This design was run with modified .lib files in place of the original ASAP7 PDK's. Gate delays, capacitances and power were changed (see the excerpt below), so these are not the results of the original ASAP7. The PDK's .lef, .gds and wire RC files are unchanged.

File: config.mk
export PLATFORM = asap7
export DESIGN_NAME = shift_serializer_ctrl
export DESIGN_NICKNAME = d
export VERILOG_FILES = /design/src/rtl/shift_pkg.sv /design/src/rtl/shift_bit_counter.sv /design/src/rtl/shift_serializer_ctrl.sv
export SDC_FILE = /design/constraint.sdc
export NUM_CORES = 1
export LEC_CHECK = 0
export BC_NLDM_LIB_FILES = /design/modified/asap7sc7p5t_AO_RVT_FF_nldm_211120.lib /design/modified/asap7sc7p5t_INVBUF_RVT_FF_nldm_220122.lib /design/modified/asap7sc7p5t_OA_RVT_FF_nldm_211120.lib /design/modified/asap7sc7p5t_SIMPLE_RVT_FF_nldm_211120.lib /design/modified/asap7sc7p5t_SEQ_RVT_FF_nldm_220123.lib
export BUFFER_PORTS_ARGS = -buffer_cell BUFx2_ASAP7_75t_R
export CAP_MARGIN = 0
export CELL_PAD_IN_SITES_DETAIL_PLACEMENT = 0
export CELL_PAD_IN_SITES_GLOBAL_PLACEMENT = 1
export CORE_UTILIZATION = 40
export CORNER = BC
export DETAILED_ROUTE_END_ITERATION = 12
export PLACE_DENSITY = 0.77
export SYNTH_ARGS = -nofsm -noshare
export SYNTH_HDL_FRONTEND = slang
export SYNTH_HIERARCHICAL = 1
export SYNTH_MINIMUM_KEEP_SIZE = 0
export SYNTH_SLANG_ARGS = --single-unit
File: constraint.sdc
# times in ps, capacitances in fF
create_clock -name clk -period 320 [get_ports clk]
set_input_delay 16 -clock clk [delete_from_list [all_inputs] [get_ports clk]]
set_output_delay 16 -clock clk [all_outputs]
set_load 0.5 [all_outputs]
File: src/rtl/shift_pkg.sv
// Shared constants for the bit serializer/deserializer family.
// State and direction encodings plus the bit-counter width helper.
package shift_pkg;

  localparam logic [0:0] ST_IDLE  = 1'b0;
  localparam logic [0:0] ST_SHIFT = 1'b1;

  localparam logic DIR_LSB = 1'b0;
  localparam logic DIR_MSB = 1'b1;

  // Bits needed to count 0..w inclusive.
  function automatic int cnt_width(input int w);
    return $clog2(w + 1);
  endfunction

endpackage

File: src/rtl/shift_bit_counter.sv
// Bit position counter with clear, enable and terminal-count flag.
// Ports: clk, rst, clr, en, cnt[W-1:0], term (cnt == TERM).
module shift_bit_counter #(
  parameter int W    = 3,
  parameter int TERM = 3
) (
  input  logic         clk,
  input  logic         rst,
  input  logic         clr,
  input  logic         en,
  output logic [W-1:0] cnt,
  output logic         term
);

  always_ff @(posedge clk) begin
    if (rst || clr) begin
      cnt <= '0;
    end else if (en) begin
      cnt <= cnt + 1'b1;
    end
  end

  assign term = (cnt == W'(TERM));

endmodule

File: src/rtl/shift_serializer_ctrl.sv
// Parallel-to-serial transmit stage: n-bit words in over valid/ready,
// bits out MSB- or LSB-first with a last-bit marker and backpressure.
// Ports: clk, rst (sync, active-high), in_valid/in_ready/in_data/msb_first,
//        sout/sout_valid/sout_ready/sout_last, busy.
// Option: define SHIFT_SERIALIZER_PARITY_EN to append an even-parity bit.
module shift_serializer_ctrl
  import shift_pkg::*;
#(
  parameter int n = 4
) (
  input  logic         clk,
  input  logic         rst,
  input  logic         in_valid,
  output logic         in_ready,
  input  logic [n-1:0] in_data,
  input  logic         msb_first,
  output logic         sout,
  output logic         sout_valid,
  input  logic         sout_ready,
  output logic         sout_last,
  output logic         busy
);

`ifdef SHIFT_SERIALIZER_PARITY_EN
  localparam int PW = 1;
`else
  localparam int PW = 0;
`endif

  localparam int CW   = cnt_width(n) + PW;
  localparam int LAST = n - 1 + PW;

  logic [0:0]    state;
  logic [n-1:0]  sreg;
  logic          dir;
  logic [CW-1:0] cnt;
  logic          term;
  logic          par_bit;
  logic          act;
  logic          hs;
  logic          fire;
  logic          data_bit;

  assign act  = !rst && (state == ST_SHIFT);
  assign hs   = in_valid && in_ready;
  assign fire = act && sout_ready;

  shift_bit_counter #(
    .W    (CW),
    .TERM (LAST)
  ) u_cnt (
    .clk  (clk),
    .rst  (rst),
    .clr  (hs || (fire && term)),
    .en   (fire && !term),
    .cnt  (cnt),
    .term (term)
  );

  always_ff @(posedge clk) begin
    if (rst) begin
      state <= ST_IDLE;
      sreg  <= '0;
      dir   <= DIR_LSB;
    end else if (hs) begin
      state <= ST_SHIFT;
      sreg  <= in_data;
      dir   <= msb_first;
    end else if (fire && term) begin
      state <= ST_IDLE;
      sreg  <= '0;
    end else if (fire) begin
      sreg <= (dir == DIR_MSB) ? {sreg[n-2:0], 1'b0}
                               : {1'b0, sreg[n-1:1]};
    end
  end

`ifdef SHIFT_SERIALIZER_PARITY_EN
  always_ff @(posedge clk) begin
    if (rst) begin
      par_bit <= 1'b0;
    end else if (hs) begin
      par_bit <= ^in_data;
    end
  end
`else
  assign par_bit = 1'b0;
`endif

  assign data_bit = (dir == DIR_MSB) ? sreg[n-1] : sreg[0];

  // Positions at or beyond n only exist when the parity bit is enabled.
  assign in_ready   = !rst && (state == ST_IDLE);
  assign sout_valid = act;
  assign busy       = act;
  assign sout       = act && ((cnt < CW'(n)) ? data_bit : par_bit);
  assign sout_last  = act && term;

endmodule
File: asap7_excerpts/config.mk
# Some lines of asap7/config.mk
# A value set with ?= is a default, which the design's own settings replace.
export DONT_USE_CELLS          = *x1p*_ASAP7* *xp*_ASAP7*
export DONT_USE_CELLS          += SDF* ICG*
export IO_PLACER_H             ?= M4
export IO_PLACER_V             ?= M5
export MIN_ROUTING_LAYER       ?= M2
export MIN_CLK_ROUTING_LAYER   ?= M4
export MAX_ROUTING_LAYER       ?= M7
File: asap7_excerpts/tech.lef
# Some lines of asap7/lef/asap7_tech_1x_201209.lef
LAYER M1
  TYPE ROUTING ;
  DIRECTION VERTICAL ;
  PITCH 0.036 ;
  WIDTH 0.018 ;
END M1
LAYER M2
  TYPE ROUTING ;
  DIRECTION HORIZONTAL ;
  WIDTH 0.018 ;
  PITCH 0.045 0.036 ;
END M2
LAYER M3
  TYPE ROUTING ;
  DIRECTION VERTICAL ;
  PITCH 0.036 ;
  WIDTH 0.018 ;
END M3
LAYER M4
  TYPE ROUTING ;
  DIRECTION HORIZONTAL ;
  PITCH 0.048 ;
  WIDTH 0.024 ;
END M4
LAYER M5
  TYPE ROUTING ;
  DIRECTION VERTICAL ;
  PITCH 0.048 ;
  WIDTH 0.024 ;
END M5
LAYER M6
  TYPE ROUTING ;
  DIRECTION HORIZONTAL ;
  PITCH 0.064 ;
  WIDTH 0.032 ;
END M6
LAYER M7
  TYPE ROUTING ;
  DIRECTION VERTICAL ;
  PITCH 0.064 ;
  WIDTH 0.032 ;
  TYPE ROUTING ;
  DIRECTION VERTICAL ;
END M7
# Some lines of asap7/lef/asap7sc7p5t_28_R_1x_220121a.lef
SITE asap7sc7p5t
  CLASS CORE ;
  SIZE 0.054 BY 0.270 ;
END asap7sc7p5t
File: asap7_excerpts/setRC.tcl
# Some lines of asap7/setRC.tcl
# Resistance in kohm and capacitance in fF, per um of wire. Final timing uses extracted values instead.
set_layer_rc -layer M2 -resistance 4.62311E-02 -capacitance 1.84542E-01
set_layer_rc -layer M3 -resistance 3.63251E-02 -capacitance 1.53955E-01
set_layer_rc -layer M4 -resistance 2.03083E-02 -capacitance 1.89434E-01
set_layer_rc -layer M5 -resistance 1.93005E-02 -capacitance 1.71593E-01
set_layer_rc -layer M6 -resistance 1.18619E-02 -capacitance 1.76146E-01
set_layer_rc -layer M7 -resistance 1.25311E-02 -capacitance 1.47030E-01
set_wire_rc -signal -resistance 3.23151E-02 -capacitance 1.73323E-01
set_wire_rc -clock -resistance 5.13971E-02 -capacitance 1.44549E-01
File: asap7_excerpts/modified/cells.lib
/* Modified .lib (not the original ASAP7 values) */
/* An excerpt, not the whole library; the values are the modified ones that the flow read. Cells:
   for some kinds of gate, the type with the most total area after synthesis (run 1). It also covers
   part of the worst setup path after layout (run 1). Delay tables are given for some arcs of that
   path, cut to the rows and columns near its slews and loads. The other tables are samples, cut to
   their first index points. Units and nominal conditions, the same in each file, are given once.
   Everything else is left out. */
/* /design/modified/asap7sc7p5t_AO_RVT_FF_nldm_211120.lib (modified) */
library (asap7sc7p5t_AO_RVT_FF_nldm_211120) {
  delay_model : table_lookup;
  capacitive_load_unit (1,ff);
  leakage_power_unit : "1pW";
  time_unit : "1ps";
  voltage_unit : "1V";
  nom_voltage : 0.77;
  lu_table_template (delay_template_7x7_x1) {
    variable_1 : input_net_transition;
    variable_2 : total_output_net_capacitance;
  }
  cell (AO21x1_ASAP7_75t_R) {
    area : 0.08748;
    leakage_power () {
      value : 60.6912;
    }
    pin (Y) {
      direction : output;
      function : "(A1 * A2) + (B)";
      max_capacitance : 46.08;
      timing () {
        related_pin : "A1";
        timing_sense : positive_unate;
        timing_type : combinational;
        cell_rise (delay_template_7x7_x1) {
          index_1 ("5, 10, 20");
          index_2 ("0.72, 1.44");
          values ( \
            "13.413, 15.8874", \
            "14.3681, 16.8465", \
            "15.9493, 18.4731" \
          );
        }
      }
    }
    pin (A1) {
      direction : input;
      capacitance : 0.465006;
    }
    pin (A2) {
      direction : input;
      capacitance : 0.47563;
    }
    pin (B) {
      direction : input;
      capacitance : 0.475847;
    }
  }
}
/* /design/modified/asap7sc7p5t_INVBUF_RVT_FF_nldm_220122.lib (modified) */
library (asap7sc7p5t_INVBUF_RVT_FF_nldm_211120) {
  lu_table_template (delay_template_7x7_x1) {
    variable_1 : input_net_transition;
    variable_2 : total_output_net_capacitance;
  }
  cell (BUFx2_ASAP7_75t_R) {
    area : 0.0729;
    leakage_power () {
      value : 51.3174;
    }
    pin (Y) {
      direction : output;
      function : "A";
      max_capacitance : 92.16;
      timing () {
        related_pin : "A";
        timing_sense : positive_unate;
        timing_type : combinational;
        cell_rise (delay_template_7x7_x1) {
          index_1 ("5, 10, 20");
          index_2 ("1.44, 2.88");
          values ( \
            "13.3463, 15.7516", \
            "14.95, 17.3492", \
            "17.792, 20.1762" \
          );
        }
      }
    }
    pin (A) {
      direction : input;
      capacitance : 0.652057;
    }
  }
  cell (INVx1_ASAP7_75t_R) {
    area : 0.04374;
    leakage_power () {
      value : 20.222;
    }
    pin (Y) {
      direction : output;
      function : "!A";
      max_capacitance : 46.08;
    }
    pin (A) {
      direction : input;
      capacitance : 0.533298;
    }
  }
  cell (INVx5_ASAP7_75t_R) {
    area : 0.10206;
    pin (Y) {
      direction : output;
      function : "!A";
      max_capacitance : 184.32;
      timing () {
        related_pin : "A";
        timing_sense : negative_unate;
        timing_type : combinational;
        cell_rise (delay_template_7x7_x1) {
          index_1 ("20, 40, 80");
          index_2 ("2.88, 5.76");
          values ( \
            "13.7413, 18.3646", \
            "18.1869, 24.2816", \
            "24.4787, 32.5206" \
          );
        }
      }
    }
    pin (A) {
      direction : input;
      capacitance : 2.51817;
    }
  }
}
/* /design/modified/asap7sc7p5t_OA_RVT_FF_nldm_211120.lib (modified) */
library (asap7sc7p5t_OA_RVT_FF_nldm_211120) {
  lu_table_template (delay_template_7x7_x1) {
    variable_1 : input_net_transition;
    variable_2 : total_output_net_capacitance;
  }
  cell (OA21x2_ASAP7_75t_R) {
    area : 0.10206;
    leakage_power () {
      value : 74.5876;
    }
    pin (Y) {
      direction : output;
      function : "(A1 * B) + (A2 * B)";
      max_capacitance : 92.16;
      timing () {
        related_pin : "A1";
        timing_sense : positive_unate;
        timing_type : combinational;
        cell_rise (delay_template_7x7_x1) {
          index_1 ("5, 10");
          index_2 ("1.44, 2.88");
          values ( \
            "19.0939, 22.1833", \
            "20.8781, 23.9682" \
          );
        }
      }
    }
    pin (A1) {
      direction : input;
      capacitance : 0.587439;
    }
    pin (A2) {
      direction : input;
      capacitance : 0.616065;
    }
    pin (B) {
      direction : input;
      capacitance : 0.604505;
    }
  }
}
/* /design/modified/asap7sc7p5t_SIMPLE_RVT_FF_nldm_211120.lib (modified) */
library (asap7sc7p5t_SIMPLE_RVT_FF_nldm_250407) {
  lu_table_template (delay_template_7x7) {
    variable_1 : input_net_transition;
    variable_2 : total_output_net_capacitance;
  }
  power_lut_template (power_template_7x7) {
    variable_1 : input_transition_time;
    variable_2 : total_output_net_capacitance;
  }
  cell (AND2x2_ASAP7_75t_R) {
    area : 0.08748;
    cell_leakage_power : 71.2838;
    leakage_power () {
      value : 71.2838;
    }
    pin (Y) {
      direction : output;
      function : "(A * B)";
      max_capacitance : 92.16;
      internal_power () {
        related_pin : "B";
        rise_power (power_template_7x7) {
          index_1 ("5, 10, 20");
          index_2 ("1.44, 2.88, 5.76");
          values ( \
            "0.502402, 0.519179, 0.535328", \
            "0.494806, 0.50947, 0.527252", \
            "0.485245, 0.494316, 0.513363" \
          );
        }
      }
    }
    pin (A) {
      direction : input;
      capacitance : 0.531595;
    }
    pin (B) {
      direction : input;
      capacitance : 0.54239;
    }
  }
  cell (AND3x2_ASAP7_75t_R) {
    area : 0.10206;
    pin (Y) {
      direction : output;
      function : "(A * B * C)";
      max_capacitance : 92.16;
      timing () {
        related_pin : "C";
        timing_sense : positive_unate;
        timing_type : combinational;
        cell_rise (delay_template_7x7) {
          index_1 ("5, 10");
          index_2 ("1.44, 2.88");
          values ( \
            "36.2955, 41.3965", \
            "37.5083, 42.602" \
          );
        }
      }
    }
    pin (A) {
      direction : input;
      capacitance : 0.614878;
    }
    pin (B) {
      direction : input;
      capacitance : 0.575595;
    }
    pin (C) {
      direction : input;
      capacitance : 0.606787;
    }
  }
  cell (NAND2x1_ASAP7_75t_R) {
    area : 0.08748;
    cell_leakage_power : 51.116;
    leakage_power () {
      value : 51.116;
    }
    pin (Y) {
      direction : output;
      function : "(!A) + (!B)";
      max_capacitance : 46.08;
      timing () {
        related_pin : "A";
        timing_sense : negative_unate;
        timing_type : combinational;
        cell_rise (delay_template_7x7) {
          index_1 ("5, 10");
          index_2 ("0.72, 1.44, 2.88");
          values ( \
            "10.6243, 13.3674, 18.6995", \
            "12.8698, 15.6292, 20.9977" \
          );
        }
      }
      internal_power () {
        related_pin : "B";
        rise_power (power_template_7x7) {
          index_1 ("5, 10, 20");
          index_2 ("0.72, 1.44");
          values ( \
            "0.33928, 0.370942", \
            "0.309443, 0.336914", \
            "0.298895, 0.315329" \
          );
        }
      }
    }
    pin (A) {
      direction : input;
      capacitance : 1.02503;
    }
    pin (B) {
      direction : input;
      capacitance : 1.02652;
    }
  }
  cell (NOR2x1_ASAP7_75t_R) {
    area : 0.08748;
    cell_leakage_power : 49.084;
    leakage_power () {
      value : 49.084;
    }
    pin (Y) {
      direction : output;
      function : "(!A * !B)";
      max_capacitance : 46.08;
    }
    pin (A) {
      direction : input;
      capacitance : 1.11123;
    }
    pin (B) {
      direction : input;
      capacitance : 1.12627;
    }
  }
  cell (NOR2x2_ASAP7_75t_R) {
    area : 0.1458;
    pin (Y) {
      direction : output;
      function : "(!A * !B)";
      max_capacitance : 92.16;
      timing () {
        related_pin : "B";
        timing_sense : negative_unate;
        timing_type : combinational;
        cell_fall (delay_template_7x7) {
          index_1 ("40, 80");
          index_2 ("1.44, 2.88, 5.76");
          values ( \
            "19.5696, 25.4912, 35.0312", \
            "24.921, 32.6998, 45.28" \
          );
        }
      }
    }
    pin (A) {
      direction : input;
      capacitance : 2.15048;
    }
    pin (B) {
      direction : input;
      capacitance : 2.27111;
    }
  }
  cell (OR4x2_ASAP7_75t_R) {
    area : 0.11664;
    cell_leakage_power : 75.7281;
    leakage_power () {
      value : 75.7281;
    }
    pin (Y) {
      direction : output;
      function : "(A) + (B) + (C) + (D)";
      max_capacitance : 92.16;
      timing () {
        related_pin : "D";
        timing_sense : positive_unate;
        timing_type : combinational;
        cell_fall (delay_template_7x7) {
          index_1 ("10, 20");
          index_2 ("2.88, 5.76");
          values ( \
            "41.0426, 47.0688", \
            "42.7272, 48.7577" \
          );
        }
      }
    }
    pin (A) {
      direction : input;
      capacitance : 0.55841;
    }
    pin (B) {
      direction : input;
      capacitance : 0.521875;
    }
    pin (C) {
      direction : input;
      capacitance : 0.519931;
    }
    pin (D) {
      direction : input;
      capacitance : 0.535258;
    }
  }
  cell (XNOR2x2_ASAP7_75t_R) {
    area : 0.16038;
    cell_leakage_power : 166.714;
    leakage_power () {
      value : 166.714;
    }
    pin (Y) {
      direction : output;
      function : "(A * B) + (!A * !B)";
      max_capacitance : 92.16;
      timing () {
        related_pin : "A";
        timing_sense : non_unate;
        timing_type : combinational;
        cell_rise (delay_template_7x7) {
          index_1 ("5, 10");
          index_2 ("1.44, 2.88, 5.76");
          values ( \
            "23.8456, 26.4531, 31.1345", \
            "25.1743, 27.788, 32.4647" \
          );
        }
      }
    }
    pin (A) {
      direction : input;
      capacitance : 0.909082;
    }
    pin (B) {
      direction : input;
      capacitance : 0.852046;
    }
  }
}
/* /design/modified/asap7sc7p5t_SEQ_RVT_FF_nldm_220123.lib (modified) */
library (asap7sc7p5t_SEQ_RVT_FF_nldm_220123) {
  lu_table_template (delay_template_7x7) {
    variable_1 : input_net_transition;
    variable_2 : total_output_net_capacitance;
  }
  power_lut_template (passive_power_template_7x1) {
    variable_1 : input_transition_time;
  }
  cell (DFFHQNx1_ASAP7_75t_R) {
    area : 0.2916;
    leakage_power () {
      value : 84.3909;
    }
    pin (QN) {
      direction : output;
      function : "IQN";
      max_capacitance : 46.08;
      timing () {
        related_pin : "CLK";
        timing_sense : non_unate;
        timing_type : rising_edge;
        cell_rise (delay_template_7x7) {
          index_1 ("5, 10, 20");
          index_2 ("1.44, 2.88, 5.76, 11.52");
          values ( \
            "51.5498, 59.1207, 71.7928, 93.9748", \
            "53.6808, 61.2604, 73.9609, 96.1612", \
            "57.3027, 64.8723, 77.5464, 99.7267" \
          );
        }
      }
    }
    pin (CLK) {
      direction : input;
      capacitance : 0.584651;
      internal_power () {
        when : "(!D * !QN)";
        fall_power (passive_power_template_7x1) {
          index_1 ("5, 10, 20");
          values ( \
            "0.686142, 0.680603, 0.675674" \
          );
        }
      }
    }
    pin (D) {
      direction : input;
      capacitance : 0.695912;
    }
    ff (IQN,IQNN) {
      clocked_on : "CLK";
      next_state : "!D";
    }
  }
}
The following results are with the modified .lib, not the original.
## The excerpt's cells in the synthesized netlist (run 1)

Instances and area:

| cell | count | area of all instances (µm²) |
|---|---|---|
| DFFHQNx1 | 9 | 2.624 |
| AND2x2 | 7 | 0.612 |
| NAND2x1 | 7 | 0.612 |
| AO21x1 | 5 | 0.437 |
| NOR2x1 | 5 | 0.437 |
| OA21x2 | 4 | 0.408 |
| INVx1 | 6 | 0.262 |
| BUFx2 | 3 | 0.219 |
| XNOR2x2 | 1 | 0.160 |
| NOR2x2 | 1 | 0.146 |
| OR4x2 | 1 | 0.117 |
| AND3x2 | 1 | 0.102 |
| INVx5 | 1 | 0.102 |
| types not in the excerpt (13) | 20 | 2.100 |
| all cells | 71 | 8.340 |

## Cell delays on the worst setup path of the routed design (run 1)

Extracted parasitics: loads include the wires, and delays are computed at the effective capacitance, not at the whole load.

| start of the path | value |
|---|---|
| path kind | reg-to-reg |
| launch clock arrival | 30.3 ps |

Arcs:

| cell | timing arc | edges | wire delay to the input (ps) | slew at the input (ps) | load (fF) | cell delay (ps) |
|---|---|---|---|---|---|---|
| DFFHQNx1 | CLK -> QN | rise -> rise | 0.0 | 15.1 | 4.84 | 71.6 |
| NOR2x2 | B -> Y | rise -> fall | 0.3 | 53.1 | 2.36 | 25.4 |
| AND2x2 | B -> Y | fall -> fall | 0.1 | 29.8 | 2.78 | 40.4 |
| OR4x2 | D -> Y | fall -> fall | 0.1 | 19.5 | 4.62 | 46.1 |
| INVx5 | A -> Y | fall -> rise | 0.3 | 24.6 | 3.84 | 16.3 |
| AO21x1 | A1 -> Y | rise -> rise | 0.3 | 19.5 | 0.65 | 15.6 |
| AND3x2 | C -> Y | rise -> rise | 0.0 | 8.2 | 0.98 | 35.4 |

| end of the path | value |
|---|---|
| data arrival time | 282.2 ps |
| data required time | 337.7 ps |
| setup slack | 55.5 ps |

The following results are with the modified .lib, not the original.
==> results of run 1 <==
## critical path: stages, from the launching register on
cell      delay, ps
DFFHQNx1         72
NOR2x2           25
AND2x2           40
OR4x2            46
INVx5            16
AO21x1           16
AND3x2           35
## metrics by stage
| stage | hold WS (ps) | worst slack, ps |
|---|---|---|
| floorplan | 7.76 | 55.4 |
| global placement | 33.3 | 53.8 |
| detailed placement | 33.5 | 51.3 |
| CTS | 5.51 | 55.3 |
| global route | 4.35 | 47.6 |
| finish | 6.04 | 55.5 |
## sequential cells by signal, indices dropped and copies added (netlist names)
name       cells
sreg           4
u_cnt/cnt      3
dir            1
state          1
## layer usage
layer	track usage, %	vias up
M1	-	269
M2	10.4	315
M3	8.07	23
M4	2.77	8
M5	1.62	0
M6	0	0
M7	0	-
## cell usage after synthesis
master / count / area [µm²]
OA21x2: 4 / 0.408
OA33x2: 1 / 0.146
OAI21x1: 1 / 0.117
XNOR2x2: 1 / 0.160
AO21x2: 1 / 0.102
BUFx3: 1 / 0.0875
OA222x2: 2 / 0.350
INVx5: 1 / 0.102
AO32x1: 2 / 0.233
BUFx2: 3 / 0.219
NOR2x2: 1 / 0.146
DFFHQNx1: 9 / 2.62
AND4x1: 1 / 0.102
AND2x2: 7 / 0.612
NAND2x1: 7 / 0.612
OR4x2: 1 / 0.117
INVx1: 6 / 0.262
NOR2x1: 5 / 0.437
AOI21x1: 1 / 0.117
AND3x1: 2 / 0.175
AND3x2: 1 / 0.102
INVx3: 3 / 0.219
INVx2: 2 / 0.117
OR4x1: 1 / 0.102
OA211x2: 2 / 0.233
AO21x1: 5 / 0.437
## final timing paths
path	end	startpoint	slack, ps	cells after the start
setup / recovery	u_cnt/cnt[1]	u_cnt/cnt[0]	56	6
hold / removal	dir	msb_first	6	2
setup reg to reg	u_cnt/cnt[1]	u_cnt/cnt[0]	56	6
hold reg to reg	sreg[3]	sreg[2]	71	2
## logic make-up after synthesis
family	after synthesis	share of synthesized area (%)
and+or+nand+nor	26	28.8
AOI/OAI and AO/OA	19	25.7
buffers and inverters	16	12.1
DFF	9	31.5
xor gates and xnor gates	1	1.92
## power by group through the flow
| stage | sequential, mW | clock, mW | combinational (mW) |
|---|---|---|---|
| global route | 0.0465 | 0.0356 | 0.0294 |
| finish | 0.0463 | 0.0335 | 0.0282 |
| floorplan | 0.0469 | 0 | 0.0222 |
| CTS | 0.0463 | 0.0342 | 0.0283 |
| global placement | 0.0476 | 0 | 0.0279 |
| detailed placement | 0.0476 | 0 | 0.0278 |
## cells in the final DEF (no fill, tap or decap), types with 2 or more instances in the layout
cell,instances
AND2x2,7
AND3x1,2
AO21x1,5
AO32x1,2
BUFx2,17
DFFHQNx1,9
INVx1,7
INVx2,2
INVx3,3
NAND2x1,7
NOR2x1,5
OA211x2,2
OA21x2,4
OA222x2,2
## final cells by class
class | count | area (µm²) | share of cell area [%]
repair buffers | 15 | 1.11 | 10.7
flip-flops and latches | 9 | 2.62 | 25.4
clock buffers | 3 | 0.219 | 2.12
multi-input cells | 46 | 4.71 | 45.6
clock inverters | 1 | 0.0437 | 0.423
well taps | 32 | 0.933 | 9.03
inverters | 12 | 0.700 | 6.77
==> metrics.md, run 1 <==
| Metric | Value |
|---|---|
| Max Used Layer | M5 |
| Core Footprint | 19.6 µm² |
| Max-slew violations | 0 |
| Post-DR vias/cell | 5.21 |
| Peak supply drop | roughly 2.4 mV |
| Worst Max-Slew Pin Slew | approximately 56 ps |
| Internal | 0.0771 mW |
| P_sw | 0.0308 mW |
| Post-route setup TNS | 0 ps |
| Largest net degree at the start of global routing | 10 |
| Leakage power total | 4.19 nW |
| Layout cell share with drive strength beyond 1 | 52.3% |
| Worst-Skew Late Latency | 30 ps |
| Worst Path Required | 338 ps |
| Vias | 615 |
| Clock root cell | BUFx2 |
| CTS tree | built |
| Final worst-path cycle share | 82.7% |
| Max Fanout on Critical Path | 5 |
| Crit path DAT | 282 ps |
| Net Sw Frac | between 20 and 30% |
| M4 WL | 11 µm |
| Residual DRC | 0 |
| Final hold violations | 0 |
| Rows | 16 |
| DIE HEIGHT | 6.57 µm |
| Final GP Congestion | between 0.4 and 0.5 |
| Overall power | 0.108 mW |
| Setup Skew | about 1.7 ps |
| Setup Crit Path Kind | reg -> reg |
| Number of global-route vias before repair | roughly 630 |
| Post-synthesis sequential area ratio | 31.5% |
| PD cells | 10,400 mW/mm² |
| Filler cell count | 121 |
| Avg Cell Area, Syn | 0.117 µm² |
| Syn nets | 80 |
| First-pass DRT Iterations | 3 |
| M2 WL | 63 µm |
| Area grow syn2layout | 23.9% |
| Top-level I/O count | 14 |
| Crit path time final | 264 ps |
| Num Clock Sinks | 9 |
| Synthesized cell area | between 8 and 9 µm² |
| Post-route ant nets | 0 |
| GRT Resource Usage Total | 4.63% |
| Die area | 43.1 µm² |
| Final Util | between 50% and 60% |
| Average wire per standard cell | 1.23 µm |
| #FFs+latches synth | 9 |
| F_max | roughly 3800 MHz |
| Iter 0 DRT Violations | 14 |
| Nets | 96 |
| Synth Instances | 71 |
| M3 wire len | between 60 and 70 µm |
| Nature of the critical path startpoint | flop |
| Depth of the CTS H-tree | 1 |
| Layout Cells excl Fill | roughly 120 |
| Gr ovfl total | 0 |
| Relative slew slack | roughly 83% |
| Synth warnings | 33 |
| Setup violators final | 0 |
| Cell variety after synth | 26 |
| Die X | 6.57 µm |
| First-pass GRT wire length | 250 µm |
| Status | completed |
| # Post-CTS Setup Buffers | 0 |
| Resize count post-CTS | 0 |
| Starting density of the core | 42.6% |
| Clk pwr share | 31.0% |
| CTS Hold Buffers Added | 1 |
| Clock Path Buffers | 2 |
| RSZ-0062 raised after global routing | false |
| PortBufs | 13 |
| Finished Cell Area | 10.3 µm² |
| ANT cells | 0 |
| CP Capture Type | flop |
| Routed Wire Length | 145 µm |
| Worst hold path type | in -> reg |
| Dpl hpwl | 114 µm |
| Maxcap violations | 0 |
| Total CTS buffers | 3 |
| Post-DP Area | 10.0 µm² |
| Gate power share | 26.1% |
| Clock transition at path regs | 15 ps |
| Placed insts | 113 |
| Seq pwr share | ~43% |
No activity file was read; power rests on OpenSTA's default activity.
==> run 2: changes to the inputs <==
==> constraint.sdc (replaced) <==
# times in ps, capacitances in fF
create_clock -name clk -period 253 [get_ports clk]
set_input_delay 12.65 -clock clk [delete_from_list [all_inputs] [get_ports clk]]
set_output_delay 12.65 -clock clk [all_outputs]
set_load 0.5 [all_outputs]
The following results are with the modified .lib, not the original.
==> run 2 against run 1 <==
Effect of this change:
- first-iteration DRC count decreased by 21%
- die area unchanged
- clock-buffer cell count unchanged
- clock power increased by 28%
- combinational power increased by 35%
- sequential cell count unchanged
- hold slack got worse by 4.0 ps
- via count increased by 8.1%
- worst setup slack got worse by 48 ps
- global-route usage increased by 0.31 points
- wire length increased by 2.8%
- critical path type unchanged
- largest cell class unchanged
- highest routed layer unchanged
==> metrics.md, run 2 (synthesis gave the netlist of run 1 again) <==
| Metric | Value |
|---|---|
| Placed insts | 118 (was 113) |
| Routed Wire Length | 149 µm (was 145 µm) |
| Final Util | 55.7% (was 52.8%) |
| Sequential cell area | 2.64 µm² (was 2.62 µm²) |
| Layout cell share with drive strength beyond 1 | 57.1% (was 52.3%) |
| Max FFs per register | 4 (unchanged) |
| Iter 0 DRT Violations | 11 (was 14) |
| Largest net degree at the start of global routing | 10 (unchanged) |
| Leakage power total | 4.71 nW (was 4.19 nW) |
| Die X | 6.57 µm (unchanged) |
| PortBufs | 13 (unchanged) |
| Multi-input gate area | 4.83 µm² (was 4.71 µm²) |
| Biggest regs | sreg: 4 flops, u_cnt/cnt: 3 flops (unchanged) |
| Worst-Skew Late Latency | 31 ps (was 30 ps) |
| Nets | 101 (was 96) |
| First-pass DRT Iterations | 2 (was 3) |
| Setup Skew | 1.69 ps (was 1.74 ps) |
| Depth of the CTS H-tree | 1 (unchanged) |
| Nature of the critical path startpoint | flop (unchanged) |
| Rows | 16 (unchanged) |
| Clock transition at path regs | 15 ps (about the same) |
| Post-route ant nets | 0 (unchanged) |
| Crit-path slowest cell | DFFHQNx1 (unchanged) |
| Clock Path Buffers | 2 (unchanged) |
| Crit path DAT | 265 ps (was 282 ps) |
| Commonest non-fill, non-tap cell in the layout | BUFx2 (unchanged) |
| Num Clock Sinks | 9 (unchanged) |
| Residual DRC | 0 (unchanged) |
| Worst Max-Slew Pin Slew | 56.4 ps (was 55.5 ps) |
| CP max stage delay | 63 ps (was 72 ps) |
| Clock root cell | BUFx2 (unchanged) |
| CP Capture Type | flop (unchanged) |
| Relative slew slack | 82.4% (was 82.6%) |
| GRT Resource Usage Total | 4.94% (was 4.63%) |
| Layout Cells excl Fill | 123 (was 118) |
| Maxcap violations | 0 (unchanged) |
| Biggest register | sreg (unchanged) |
| Worst hold path type | in -> reg (unchanged) |
| Highest-count cells in the layout ignoring fill and taps | BUFx2 (16), DFFHQNx1 (8), INVx1 (7), NAND2x1 (7), BUFx3 (7) (was BUFx2 (17), DFFHQNx1 (9), AND2x2 (7), INVx1 (7), NAND2x1 (7)) |
| Setup violators final | 0 (unchanged) |
| Top-level I/O count | 14 (unchanged) |
| Cell family with most CP delay | simple AND/OR/NAND/NOR gates (unchanged) |
| Max-slew violations | 0 (unchanged) |
| DIE HEIGHT | 6.57 µm (unchanged) |
| Crit path time final | 246 ps (was 264 ps) |
| Setup Crit Path Kind | reg -> reg (unchanged) |
| CP cell instances | NOR2x2 > AND2x4 > OR4x2 > INVx5 > AO21x1 > AND3x2 (was NOR2x2 > AND2x2 > OR4x2 > INVx5 > AO21x1 > AND3x2) |
| Final hold violations | 0 (unchanged) |
| Worst Path Required | 272 ps (was 338 ps) |
| Max Fanout on Critical Path | 5 (unchanged) |
| R2R depth | 6 (unchanged) |
| Final GP Congestion | 0.485 (was 0.482) |
| Number of global-route vias before repair | 626 (was 634) |
| First-pass GRT wire length | 260 µm (was 250 µm) |
| Peak supply drop | 3.11 mV (was 2.44 mV) |
| CTS tree | built (unchanged) |
| Average wire per standard cell | 1.21 µm (was 1.23 µm) |
| Die area | 43.1 µm² (unchanged) |
| Cell count along the critical path | 6 (unchanged) |
| Post-DR vias/cell | 5.41 (was 5.21) |
| ANT cells | 0 (unchanged) |
| PD cells | 12,800 mW/mm² (was 10,400 mW/mm²) |
| Gr ovfl total | 0 (unchanged) |
| Hold Path Stages | 2 (unchanged) |
| Dpl hpwl | 118 µm (was 114 µm) |
| Core Footprint | 19.6 µm² (unchanged) |
| Starting density of the core | 42.6% (unchanged) |
| Status | completed (unchanged) |
| Resize count post-CTS | 0 (unchanged) |
| Total CTS buffers | 3 (unchanged) |
| Filler cell count | 124 (was 121) |
| Area grow syn2layout | 30.9% (was 23.9%) |
| Post-route setup TNS | 0 ps (unchanged) |
| RSZ-0062 raised after global routing | false (unchanged) |
| F_max | 4070 MHz (was 3780 MHz) |
| Buf/Inv on CP | 1 (unchanged) |
| Vias | 665 (was 615) |
| Final worst-path cycle share | 97.2% (was 82.7%) |
-- run 2: cell count changes in the layout (fill, tap and decap cells not counted) --
cell      change
NOR2x2        +1
NOR2x1        -1
AND2x2        -1
AND2x4        +1
BUFx3         +6
DFFHQNx2      +1
DFFHQNx1      -1
BUFx2         -1
-- run 2: power breakdown --
group	internal [mW]	leakage [nW]	switching, mW
registers	0.0548	0.846	0.00361
logic	0.0229	3.78	0.0153
clock network	0.0218	0.0871	0.0212
total	0.0995	4.71	0.0401
-- run 2: path summary, 6_finish.rpt --
check | from | to | slack [ps]
max reg2reg | u_cnt/cnt[1] | u_cnt/cnt[1] | 7
min | msb_first | dir | 2
max | u_cnt/cnt[1] | u_cnt/cnt[1] | 7
min reg2reg | sreg[2] | sreg[3] | 71
-- run 2: per-layer routing --
layer	routed length, µm	up-vias	global-route usage [%]
M1	-	279	-
M2	66	345	11.1
M3	65	33	8.14
M4	12	8	2.77
M5	5	0	2.54
M6	0	0	0
M7	0	-	0
-- run 2: metrics by stage --
stage	instance area, µm²	power (mW)	hold slack (ps)	worst slack, ps
after floorplan	8.47	0.0878	4.41	-2.62
after global placement	10.6	0.0982	37.2	3.61
after detailed placement	10.6	0.0981	37.1	0.244
after CTS	10.8	0.140	1.57	4.85
after global routing	10.9	0.144	0.563	1.01
final	10.9	0.140	2.03	7.05
-- run 2: area by class of cell --
class	count	area share, %
clock buffer	3	2.00
clock inverter	1	0.401
inverter	12	6.41
multi-input combinational	46	44.2
sequential	9	24.2
tap	32	8.54
timing repair buffer	20	14.3
-- run 2: timing repair --
item,in CTS,in global routing
endpoints found under the hold margin,0,0
hold buffers,0,0
endpoints found under the setup margin,0,1
setup buffers,0,1
==> run 3: changes to the inputs <==
--- a/config.mk
+++ b/config.mk
@@ -14,6 +14,7 @@
 export CORNER = BC
 export DETAILED_ROUTE_END_ITERATION = 12
 export PLACE_DENSITY = 0.77
+export RECOVER_POWER = 50
 export SYNTH_ARGS = -nofsm -noshare
 export SYNTH_HDL_FRONTEND = slang
 export SYNTH_HIERARCHICAL = 1
The following results are with the modified .lib, not the original.
==> run 3 against run 2 <==
Effect of this change:
- cell count did not move
- sequential share of layout area rose by 0.065 points
- worst setup slack is essentially flat
- clock power hardly changed
- wire length unchanged
- combinational power shrank 2%
- sequential power hardly changed
- fmax is essentially flat
- non-clock buffer count unchanged
- clock-buffer cell count did not move
- register-to-register slack barely moved
- largest cell class unchanged
==> metrics.md, run 3 (synthesis gave the netlist of run 1 again) <==
| Metric | Value |
|---|---|
| Worst Max-Slew Pin Slew | 56.4 ps (about the same) |
| Worst Path Required | 272 ps (about the same) |
| DIE HEIGHT | 6.57 µm (unchanged) |
| Setup Crit Path Kind | reg -> reg (unchanged) |
| Dpl hpwl | 118 µm (unchanged) |
| Biggest regs | sreg: 4 flops, u_cnt/cnt: 3 flops (unchanged) |
| Rows | 16 (unchanged) |
| Depth of the CTS H-tree | 1 (unchanged) |
| First-pass DRT Iterations | 2 (unchanged) |
| Iter 0 DRT Violations | 11 (unchanged) |
| Routed Wire Length | 149 µm (unchanged) |
| Vias | 665 (unchanged) |
| Number of global-route vias before repair | 626 (unchanged) |
| Pre-CTS setup slack | 0.244 ps (unchanged) |
| Worst-Skew Late Latency | 31 ps (about the same) |
| Post-DR vias/cell | 5.41 (unchanged) |
| Residual DRC | 0 (unchanged) |
| Layout cell share with drive strength beyond 1 | 57.1% (unchanged) |
| Worst hold path type | in -> reg (unchanged) |
| Placed insts | 118 (unchanged) |
| M4 WL | 12 µm (unchanged) |
| CP max stage delay | 63 ps (about the same) |
| RSZ-0062 raised after global routing | false (unchanged) |
| Starting density of the core | 42.6% (unchanged) |
| Post-route ant nets | 0 (unchanged) |
| Reg2reg start | u_cnt/cnt[1] (unchanged) |
| Max FFs per register | 4 (unchanged) |
| ANT cells | 0 (unchanged) |
| Overall power | 0.139 mW (was 0.140 mW) |
| Peak supply drop | 3.11 mV (about the same) |
| Clock Path Buffers | 2 (unchanged) |
| Max Fanout on Critical Path | 5 (unchanged) |
| CP cell instances | NOR2x2 > AND2x4 > OR4x2 > INVx5 > AO21x1 > AND3x2 (unchanged) |
| Final GP Congestion | 0.485 (unchanged) |
| GRT Resource Usage Total | 4.94% (unchanged) |
| Gr ovfl total | 0 (unchanged) |
| Hold Path Stages | 2 (unchanged) |
| Highest-count cells in the layout ignoring fill and taps | BUFx2 (18), DFFHQNx1 (8), INVx1 (7), NAND2x1 (7), AND2x2 (6) (was BUFx2 (16), DFFHQNx1 (8), INVx1 (7), NAND2x1 (7), BUFx3 (7)) |
| Post-route setup TNS | 0 ps (unchanged) |
| Max-slew violations | 0 (unchanged) |
| Area grow syn2layout | 30.6% (was 30.9%) |
| WHS Endpoint | dir (unchanged) |
| First-pass GRT wire length | 260 µm (unchanged) |
| Clock root cell | BUFx2 (unchanged) |
| Die area | 43.1 µm² (unchanged) |
| Die X | 6.57 µm (unchanged) |
| F_max | 4070 MHz (about the same) |
| Total CTS buffers | 3 (unchanged) |
| PortBufs | 13 (unchanged) |
| CP Capture Type | flop (unchanged) |
| Resize count post-CTS | 0 (unchanged) |
| M2 WL | 66 µm (unchanged) |
| Commonest non-fill, non-tap cell in the layout | BUFx2 (unchanged) |
| Core Footprint | 19.6 µm² (unchanged) |
| WHS | 2.03 ps (about the same) |
| Num Clock Sinks | 9 (unchanged) |
| Max Used Layer | M5 (unchanged) |
| PD cells | 12,800 mW/mm² (about the same) |
| M3 wire len | 65 µm (unchanged) |
| Reg2reg end | u_cnt/cnt[1] (unchanged) |
| Largest net degree at the start of global routing | 10 (unchanged) |
| Crit path DAT | 265 ps (about the same) |
| Final worst-path cycle share | 97.2% (about the same) |
| Setup violators final | 0 (unchanged) |
| Crit-path slowest cell | DFFHQNx1 (unchanged) |
| Nature of the critical path startpoint | flop (unchanged) |
| Layout Cells excl Fill | 123 (unchanged) |
| Crit path time final | 246 ps (about the same) |
| Final worst setup slack | 7.05 ps (about the same) |
| CTS tree | built (unchanged) |
| Leakage power total | 4.68 nW (was 4.71 nW) |
| R2R depth | 6 (unchanged) |
| Setup Skew | 1.69 ps (about the same) |
| Biggest register | sreg (unchanged) |
| Nets | 101 (unchanged) |
| Average wire per standard cell | 1.21 µm (unchanged) |
| Final hold violations | 0 (unchanged) |
| Clock transition at path regs | 15 ps (about the same) |
| Status | completed (unchanged) |
| Relative slew slack | 82.4% (unchanged) |
| Top-level I/O count | 14 (unchanged) |
| Maxcap violations | 0 (unchanged) |
| FF-to-FF setup slack | 7 ps (about the same) |
| HP Start | msb_first (unchanged) |
[run 3: where the power goes]
part | internal [mW] | switching, mW | leakage (nW)
clock | 0.0218 | 0.0212 | 0.0871
combinational | 0.0223 | 0.0153 | 3.75
sequential | 0.0548 | 0.00358 | 0.846
total | 0.0989 | 0.0401 | 4.68
[run 3: worst max-delay path, delay by kind of cell, from the launching register on]
family                 cells  cell delay, ps
AO/OA/AOI/OAI              1              15
buffers and inverters      1              15
flip-flops                 1              63
AND/OR/NAND/NOR            4             139
[run 3: cell type report]
cell class	instances	area, µm²
clock buffer	3	0.219
clock inverter	1	0.0437
fill	124	8.70
inverter	12	0.700
multi-input combinational	46	4.83
sequential	9	2.64
tap	32	0.933
timing repair buffer	20	1.53
[run 3: routing by layer]
layer	GRT usage (%)	vias to the layer above
M1	-	279
M2	11.1	345
M3	8.14	33
M4	2.77	8
M5	2.54	0
M6	0	0
M7	0	-
[run 3: metrics by stage]
| step | utilization [%] | instance area (µm²) |
|---|---|---|
| after CTS | 55.3 | 10.8 |
| after floorplan | - | 8.47 |
| after global placement | 53.9 | 10.6 |
| after detailed placement | 53.9 | 10.6 |
| after global routing | 55.6 | 10.9 |
| final | 55.6 | 10.9 |
[run 3: worst max-delay path by stage]
stage	start	endpoint
finish	u_cnt/cnt[1]	u_cnt/cnt[1]
detailed placement	u_cnt/cnt[1]	u_cnt/cnt[2]
floorplan	u_cnt/cnt[0]	u_cnt/cnt[2]
global route	u_cnt/cnt[1]	u_cnt/cnt[1]
global placement	u_cnt/cnt[1]	u_cnt/cnt[2]
CTS	u_cnt/cnt[1]	u_cnt/cnt[1]
[run 3: repair_timing]
action,in CTS,in global routing
setup endpoints to repair,0,1
hold buffers,0,0
setup buffers,0,1
